<file path="src/rtl/product_accumulator.sv">
// product_accumulator
// Sums N_TERMS unsigned 8-bit products from a 4x4 array multiplier into an
// ACC_W-bit result. Results are presented with a valid/ready handshake.
// A sticky overflow flag is reported alongside each result.
// Optional build macro: PRODUCT_ACC_SAT_EN.
//   Defined:   an overflowing add clamps the sum at 2^ACC_W-1.
//   Undefined: an overflowing add wraps modulo 2^ACC_W.

module product_accumulator #(
  parameter int N_TERMS = 4,
  parameter int ACC_W   = 12
) (
  input  logic             clk,
  input  logic             rst,
  input  logic [7:0]       prod_in,
  input  logic             in_valid,
  output logic             in_ready,
  input  logic             clr,
  output logic [ACC_W-1:0] res_data,
  output logic             res_valid,
  input  logic             res_ready,
  output logic             ovf
);

  typedef enum logic [1:0] {
    IDLE,
    ACC,
    HOLD
  } state_t;

  // Counter value held while the final term is being accepted in ACC.
  localparam logic [7:0] LAST_CNT = 8'(N_TERMS - 1);

  state_t           state;
  logic [ACC_W-1:0] acc;
  logic [7:0]       cnt;
  logic             ovf_q;
  logic             res_valid_q;

  logic             accept;
  logic [ACC_W:0]   sum_wide;
  logic             carry;
  logic [ACC_W-1:0] next_acc;

  // Handshake decode: readiness follows state only, and is gated off by reset and clr.
  always_comb begin
    in_ready = 1'b0;
    if (!rst && !clr && (state != HOLD)) begin
      in_ready = 1'b1;
    end
    accept = in_valid & in_ready;
  end

  // Running-sum adder with one extra bit to expose the overflow carry.
  always_comb begin
    sum_wide = {1'b0, acc} + (ACC_W + 1)'(prod_in);
    carry    = sum_wide[ACC_W];
`ifdef PRODUCT_ACC_SAT_EN
    next_acc = carry ? {ACC_W{1'b1}} : sum_wide[ACC_W-1:0];
`else
    next_acc = sum_wide[ACC_W-1:0];
`endif
  end

  // Control FSM and datapath registers. clr outranks every handshake.
  always_ff @(posedge clk or posedge rst) begin
    if (rst) begin
      state       <= IDLE;
      acc         <= '0;
      cnt         <= '0;
      ovf_q       <= 1'b0;
      res_valid_q <= 1'b0;
    end else if (clr) begin
      state       <= IDLE;
      acc         <= '0;
      cnt         <= '0;
      ovf_q       <= 1'b0;
      res_valid_q <= 1'b0;
    end else begin
      case (state)
        IDLE: begin
          if (accept) begin
            acc   <= ACC_W'(prod_in);
            cnt   <= 8'd1;
            ovf_q <= 1'b0;
            if (N_TERMS == 1) begin
              state       <= HOLD;
              res_valid_q <= 1'b1;
            end else begin
              state <= ACC;
            end
          end
        end
        ACC: begin
          if (accept) begin
            acc <= next_acc;
            cnt <= cnt + 8'd1;
            if (carry) begin
              ovf_q <= 1'b1;
            end
            if (cnt == LAST_CNT) begin
              state       <= HOLD;
              res_valid_q <= 1'b1;
            end
          end
        end
        HOLD: begin
          if (res_ready) begin
            state       <= IDLE;
            cnt         <= '0;
            res_valid_q <= 1'b0;
          end
        end
        default: begin
          state       <= IDLE;
          res_valid_q <= 1'b0;
        end
      endcase
    end
  end

  // The result bus always mirrors the accumulator; consumers qualify it with res_valid.
  always_comb begin
    res_data  = acc;
    res_valid = res_valid_q;
    ovf       = ovf_q;
  end

endmodule

</file>
<file path="config.mk">
export PLATFORM = ihp-sg13g2
export DESIGN_NAME = product_accumulator
export DESIGN_NICKNAME = d
export VERILOG_FILES = /design/src/rtl/product_accumulator.sv
export SDC_FILE = /design/constraint.sdc
export NUM_CORES = 1
export LEC_CHECK = 0
export BUFFER_PORTS_ARGS = -buffer_cell sg13g2_buf_2
export CAP_MARGIN = 30
export CELL_PAD_IN_SITES_DETAIL_PLACEMENT = 1
export CELL_PAD_IN_SITES_GLOBAL_PLACEMENT = 1
export CORE_ASPECT_RATIO = 1.1
export CORE_MARGIN = 18
export CORE_UTILIZATION = 40
export CTS_BUF_LIST = sg13g2_buf_16
export DETAILED_ROUTE_END_ITERATION = 10
export GPL_ROUTABILITY_DRIVEN = 0
export PLACE_DENSITY_LB_ADDON = 0.12
export SLEW_MARGIN = 20
export SYNTH_ARGS = -nofsm -noshare
export SYNTH_HDL_FRONTEND = slang
export SYNTH_SLANG_ARGS = --single-unit
</file>
<file path="constraint.sdc">
create_clock -name clk -period 3.23 [get_ports clk]
set_clock_uncertainty 0.05 [all_clocks]
set_input_delay 0.4845 -clock clk [delete_from_list [all_inputs] [get_ports clk]]
set_output_delay 0.4845 -clock clk [all_outputs]
set_load 0.03 [all_outputs]
</file>
==> reports/results.ini, run 1 <==
[synth]
syn_area_um2=3160
ys_warn_count=1
postSynthAreaPerCell_um2=13.6
synthDistinctLibCells=33
yosys_most_used_dff=dfrbpq_1
synth_comb_area_leader=simple AND/OR/NAND/NOR gates
synthMuxAreaShare_pct=3.56
yosysSeqAreaShare_pct=37.2
synth_fp_nets=245
yosys.area_share.simple_pct=27.7
synth_seq_cells=24
synth_compound_area_share_pct=25.4
synth_xor_area_share_pct=1.38
synthCells=232

[min_path]
min_to=cnt[7]
worstHoldStart=cnt[7]
min_delay_path_depth=1
hold_class=register to register

[setup_path]
critPathLaunchType=input port
crit_type=input port to register
arrival_ns=1.93
cp.required_ns=3.18
ff2ff_setup_slack_ns=1.43
r2r_cells=7
worstPathMaxFanout=8
reg2reg_to=res_data[11]
cp-end-kind=register
rr_startpoint=res_data[0]

[routing]
dr.first_iter.drc_count=63
wl_per_cell_um=25.6
routed_wl_um=6820
firstDrtPassIters=4
drc=0
vias=1667
ant_nets=0
viasPerCell=6.24

[sta]
final-setup-viol-count=0
fin_crit_sh_pct=61.2
finalHoldViolCount=0
slew_headroom_pct=81.0
rsz0062_at_grt=false
drv_fanout=0
maxSlewViolCount=0
setup_ws_ns=1.25
worst_pin_slew_ns=0.477
fmax_mhz=506
setup_tns_ns=0
post-route-min-period_ns=1.98

[global_routing]
grt_first_pass_wirelength_um=11100
grt_pass1_vias=1771
grt_antenna_before_repair=0
grt_usage_pct=6.34
grt-ovfl-total=0
grt_max_degree=9

[power]
powerDensity_nw_per_um2=255
vdd.ir_drop.worst_mv=0.850
power.leakage_nw=245

[clocking]
clock_sinks=24
cts_buffers=5
cts_root_buf=buf_16
post_cts_resized=0
tritoncts=built
insertion_delay_ns=0.13
hold_buffers=0
htree_num_levels=2
clockBufferDepth=2
postCtsSetupBuffers=0
clkTransAtPathRegs_ns=0.02

[die]
die_width_um=121
ioPinCount=28
start_util_pct=41.2
die_y_um=129
taps=0
core_area_um2=7660
dieArea_um2=15600
rows=24

[cells_and_area]
layout_common_cells=o21ai_1, buf_2, nor2_1, dfrbpq_1, a21oi_1
nets=282
drive_gt1_share_pct=16.1
fin_cells=267
area_growth_pct=15.2
final_common_cell=o21ai_1
num_antenna_cells=0

[place]
port_buffers=27
dp_hpwl_um=5240
dp_slack_ns=1.08
dp_cells=262

[outcome]
status=complete, no violations

[run]
cap_violations=0

## critical path, stage by stage
cell and delay (ns):
buf_2 0.08, a21o_2 0.12, a221oi_1 0.09, o21ai_1 0.42
a21oi_1 0.18, nor3_2 0.23, nand4_1 0.21, o21ai_1 0.12
## area by class of cell
| class | count | area [um2] |
|---|---|---|
| clock buffer | 5 | 227 |
| fill | 553 | 4020 |
| inverter | 13 | 70.8 |
| multi-input combinational | 186 | 1830 |
| sequential | 24 | 1180 |
| timing repair buffer | 39 | 332 |
## how the worst max path moves through the flow
| stage | startpoint | depth (start not counted) | endpoint | slack [ns] |
|---|---|---|---|---|
| after floorplan | rst | 6 | res_data[8] | 1.45 |
| after CTS | prod_in[0] | 8 | res_data[11] | 1.24 |
| after global placement | prod_in[0] | 8 | res_data[11] | 1.19 |
| after global routing | prod_in[0] | 8 | ovf | 1.08 |
| after detailed placement | prod_in[0] | 8 | ovf | 1.08 |
| final | prod_in[0] | 8 | res_data[11] | 1.25 |
## Yosys cell counts, drive strengths merged (2+ instances only)
| library cell | instances | area [um2] |
|---|---|---|
| and3 | 4 | 50.8 |
| or2 | 6 | 58.1 |
| mux2 | 6 | 112 |
| nor2b | 7 | 67.1 |
| a21oi | 23 | 214 |
| o21ai | 29 | 263 |
| buf | 9 | 78.0 |
| nor3 | 15 | 143 |
| and2 | 5 | 45.4 |
| or3 | 2 | 25.4 |
| xnor2 | 3 | 43.5 |
| a21o | 12 | 154 |
| a22oi | 9 | 97.6 |
| nor2 | 29 | 221 |
| nand2b | 7 | 63.5 |
| nand3 | 3 | 27.2 |
| nand2 | 17 | 123 |
| a221oi | 5 | 72.6 |
| inv | 13 | 70.8 |
| dfrbpq | 24 | 1180 |
## routing by layer
layer / track usage (%) / vias up / part of all wire (%) / routed length, um
Metal2: 17.3 / 746 / 60 / 4120
Metal3: 9.13 / 13 / 39 / 2640
Metal1: - / 908 / - / -
Metal5: 0 / - / 0 / 0
Metal4: 0 / 0 / 0.92 / 63
## metrics by stage
stage          hold slack (ns)  power, mW  cell area [um2]  utilization (%)
6_report                 0.250      0.927             3640             47.5
5_1_grt                  0.281      0.963             3640             47.5
4_1_cts                  0.252      0.934             3640             47.5
3_5_place_dp             0.245      0.612             3410             44.5
3_3_place_gp             0.238      0.608             3410             44.5
2_1_floorplan            0.221      0.562             3160                -
## flip-flops by register name, summed over array words and instances, names as in the netlist
| signal | cells |
|---|---|
| res_valid | 1 |
| ovf | 1 |
| cnt | 8 |
| state | 2 |
| res_data | 12 |
## power by group
part	switching (mW)	internal (mW)	total, mW
combinational	0.0998	0.0656	0.165
clock	0.0937	0.225	0.319
sequential	0.0157	0.427	0.443
total	0.209	0.718	0.927
## kinds of logic (layout without fill, tap and decap cells)
group / Yosys count / count (layout)
buffers and inverters: 22 / 57
XOR/XNOR: 3 / 3
AO/OA/AOI/OAI: 78 / 78
AND/OR/NAND/NOR: 99 / 99
multiplexers: 6 / 6
flip-flops: 24 / 24
Note: power is estimated with default switching activity, not from simulation.
==> inputs of run 2 (changes only) <==
Clock period 3.23 ns to 1.7 ns, I/O delays scaled along.
==> reports/results.ini, run 2 (same netlist as run 1, synthesis figures left out) <==
[global_routing]
grt_first_pass_wirelength_um=11300
grt_usage_pct=6.47
grt_antenna_before_repair=0
grt_pass1_vias=1833
grt-ovfl-total=0
grt_max_degree=9

[power]
power_frac_comb_pct=18.1
clkPwrFrac_pct=34.2
power_switching_mw=0.398
vdd.ir_drop.worst_mv=4.44
switching_share_pct=22.6
power_frac_seq_pct=47.7
power.leakage_nw=240
powerDensity_nw_per_um2=479
internal-power_mw=1.37

[sta]
finalHoldViolCount=0
slew_headroom_pct=84.0
fin_crit_sh_pct=90.3
worst_pin_slew_ns=0.402
post-route-min-period_ns=1.54
final-setup-viol-count=0
maxSlewViolCount=0
fmax_mhz=651
drv_fanout=0
rsz0062_at_grt=false
setup_tns_ns=0

[setup_path]
crit_type=register to register
max_stage_delay_ns=0.22
ff2ff_setup_slack_ns=0.16
cp_cell_sequence=a21o_2 > a221oi_1 > o21ai_1 > buf_2 > a221oi_1 > nor3_2 > nand4_1 > o21ai_1
cpMaxStageDelayCell=dfrbpq_1
arrival_ns=1.49
worstPathMaxFanout=8
critPathLaunchType=register
cp.required_ns=1.65
cp-end-kind=register

[cells_and_area]
multi_input_area_um2=1830
final_common_cell=o21ai_1
largest_reg_flops=12
num_antenna_cells=0
nets=288
fin_cells=273
regArea_um2=1180
area_growth_pct=16.7
fill_cells=559
final_area_um2=3690
layout_common_cells=o21ai_1, buf_2, nor2_1, dfrbpq_1, a21oi_1
drive_gt1_share_pct=16.1

[routing]
routed_wl_um=6840
vias=1717
ant_nets=0
firstDrtPassIters=4
viasPerCell=6.29
dr.first_iter.drc_count=86
drc=0
wl_per_cell_um=25.0

[clocking]
cts_root_buf=buf_16
insertion_delay_ns=0.14
clockBufferDepth=2
tritoncts=built
hold_buffers=0
cts_buffers=5
postCtsSetupBuffers=0
clkTransAtPathRegs_ns=0.02
post_cts_resized=0
htree_num_levels=2
clock_sinks=24

[place]
dp_hpwl_um=5320
dpl_cell_area_um2=3460
port_buffers=27
dp_cells=268

[die]
taps=0
dieArea_um2=15600
ioPinCount=28
die_width_um=121
die_y_um=129
start_util_pct=41.2
rows=24
core_area_um2=7660

[run]
cap_violations=0

[outcome]
status=complete, no violations

[min_path]
hold_class=register to register

run 2: changes by cell type in the layout (fill, tap and decap cells not counted):
cell / previous run / this run
buf_1: 12 / 17
buf_2: 27 / 28
run 2: worst max-delay path, delay by kind of cell (launching register included):
family	cells	cell delay [ns]
AOI/OAI and AO/OA	5	0.60
buffers and inverters	1	0.16
DFF	1	0.22
and+or+nand+nor	2	0.38
run 2: worst paths after layout:
path	startpoint	to	cells past startpoint
hold / removal	ovf	ovf	2
min in group asynchronous	rst	res_data[4]	2
setup reg to reg	res_data[0]	ovf	8
max in group asynchronous	rst	res_data[3]	4
setup / recovery	res_data[0]	ovf	8
hold reg to reg	ovf	ovf	2
run 2: per-stage QoR:
stage / util [%] / power, mW / setup WS, ns / hold slack [ns]
2_1_floorplan: - / 1.07 / 0.152 / 0.221
3_3_place_gp: 45.1 / 1.16 / 0.0920 / 0.236
3_5_place_dp: 45.1 / 1.17 / 0.0649 / 0.241
4_1_cts: 48.1 / 1.78 / 0.143 / 0.247
5_1_grt: 48.1 / 1.83 / 0.00854 / 0.268
6_report: 48.1 / 1.77 / 0.164 / 0.247
run 2: layout make-up:
cell class	instances	share of cell area [%]
multi-input cells	186	49.8
flip-flops and latches	24	31.9
repair buffers	45	10.2
clock buffers	5	6.15
inverters	13	1.92
run 2: power by group through the flow:
| stage | logic (mW) | clock network, mW | registers [mW] |
|---|---|---|---|
| 6_report | 0.319 | 0.603 | 0.843 |
| 5_1_grt | 0.353 | 0.631 | 0.848 |
| 4_1_cts | 0.321 | 0.613 | 0.843 |
| 3_5_place_dp | 0.320 | 0 | 0.848 |
| 3_3_place_gp | 0.313 | 0 | 0.848 |
| 2_1_floorplan | 0.214 | 0 | 0.854 |
run 2: layer usage:
layer | track usage [%] | routed length, um
Metal2 | 17.7 | 4050
Metal3 | 9.25 | 2720
Metal4 | 0 | 65
Metal5 | 0 | 0
==> inputs of run 3 (changes only) <==
Settings changed: PLACE_DENSITY set to 0.77, PLACE_DENSITY_LB_ADDON 0.12 to unset.
==> reports/results.ini, run 3 (same netlist as run 1, synthesis figures left out) <==
[outcome]
status=complete, no violations

[global_routing]
grt_antenna_before_repair=0
grt_first_pass_wirelength_um=10800
grt-ovfl-total=0
grt_pass1_vias=1778
grt_max_degree=9
grt_usage_pct=6.14

[die]
core_area_um2=7660
taps=0
dieArea_um2=15600
rows=24
die_y_um=129
start_util_pct=41.2
die_width_um=121
ioPinCount=28

[clocking]
cts_root_buf=buf_16
postCtsSetupBuffers=0
clock_sinks=24
tritoncts=built
clkTransAtPathRegs_ns=0.02
clockBufferDepth=2
insertion_delay_ns=0.13
htree_num_levels=2
post_cts_resized=0
cts_buffers=5
hold_buffers=0

[cells_and_area]
layout_common_cells=o21ai_1, buf_2, nor2_1, dfrbpq_1, a21oi_1
largest_reg_flops=12
num_antenna_cells=0
final_common_cell=o21ai_1
drive_gt1_share_pct=16.2
nets=287
final_area_um2=3680
area_growth_pct=16.6

[power]
power.leakage_nw=239
vdd.ir_drop.worst_mv=3.16
powerDensity_nw_per_um2=476

[sta]
final-setup-viol-count=0
slew_headroom_pct=85.7
fin_crit_sh_pct=90.4
drv_fanout=0
fmax_mhz=651
post-route-min-period_ns=1.54
finalHoldViolCount=0
maxSlewViolCount=0
rsz0062_at_grt=false
worst_pin_slew_ns=0.359
setup_tns_ns=0

[setup_path]
worstPathMaxFanout=8
r2r_cells=8
max_stage_delay_ns=0.23
cp.required_ns=1.65
crit_type=register to register
cp_cell_sequence=a21o_2 > a221oi_1 > o21ai_1 > buf_4 > a221oi_1 > nor3_2 > nand4_1 > o21ai_1
cpMaxStageDelayCell=dfrbpq_1
arrival_ns=1.49
cp-end-kind=register
critPathLaunchType=register

[routing]
metal4_length_um=36
dr.first_iter.drc_count=86
wl_per_cell_um=24.7
drc=0
routed_wl_um=6730
metal2_length_um=3960
metal3WireLength_um=2730
vias=1708
ant_nets=0
viasPerCell=6.28
top_layer=Metal4
firstDrtPassIters=4

[place]
port_buffers=27
dpl_cell_area_um2=3460
dp_hpwl_um=5300

[min_path]
min_delay_path_depth=2
hold_class=input port to register

[run]
cap_violations=0

==> run 3: layout make-up <==
| cell class | instances | area (um2) |
|---|---|---|
| clock buffer | 5 | 227 |
| inverter | 13 | 70.8 |
| sequential | 24 | 1180 |
| timing repair buffer | 44 | 376 |
| multi-input combinational | 186 | 1830 |
| fill | 563 | 3980 |
==> run 3: layer usage <==
metal / vias to the layer above / GRT usage (%)
Metal2: 780 / 17.0
Metal4: 0 / 0
Metal3: 6 / 8.59
Metal1: 922 / -
Metal5: - / 0
==> run 3: power by group <==
group | switching (mW) | total (mW) | internal, mW
Clock | 0.165 | 0.593 | 0.428
Sequential | 0.0311 | 0.842 | 0.811
Combinational | 0.190 | 0.319 | 0.129
Total | 0.386 | 1.75 | 1.37
==> run 3: final timing paths <==
path | end | startpoint | slack, ns
worst max-delay path | res_data[11] | res_data[0] | 0.16
worst min-delay path | res_data[2] | clr | 0.24
worst max register to register | res_data[11] | res_data[0] | 0.16
min in group asynchronous | res_valid | rst | 0.40
worst min register to register | cnt[7] | cnt[7] | 0.25
max in group asynchronous | res_data[1] | rst | 0.68
==> run 3: through the flow <==
step	total power [mW]	std cells	setup slack [ns]	hold slack (ns)	utilization (%)
finish	1.75	272	0.163	0.239	48.1
global route	1.83	272	0.0140	0.246	48.1
CTS	1.77	272	0.162	0.236	48.1
detailed placement	1.17	267	0.0726	0.253	45.1
global placement	1.16	267	0.122	0.240	45.1
floorplan	1.07	232	0.152	0.221	-
==> run 3: critical path: cells and delay by family (launching register included) <==
kind                   cells  cell delay, ns
flip-flops                 1            0.23
AND/OR/NAND/NOR            2            0.38
buffers and inverters      1            0.16
AO/OA/AOI/OAI              5            0.60
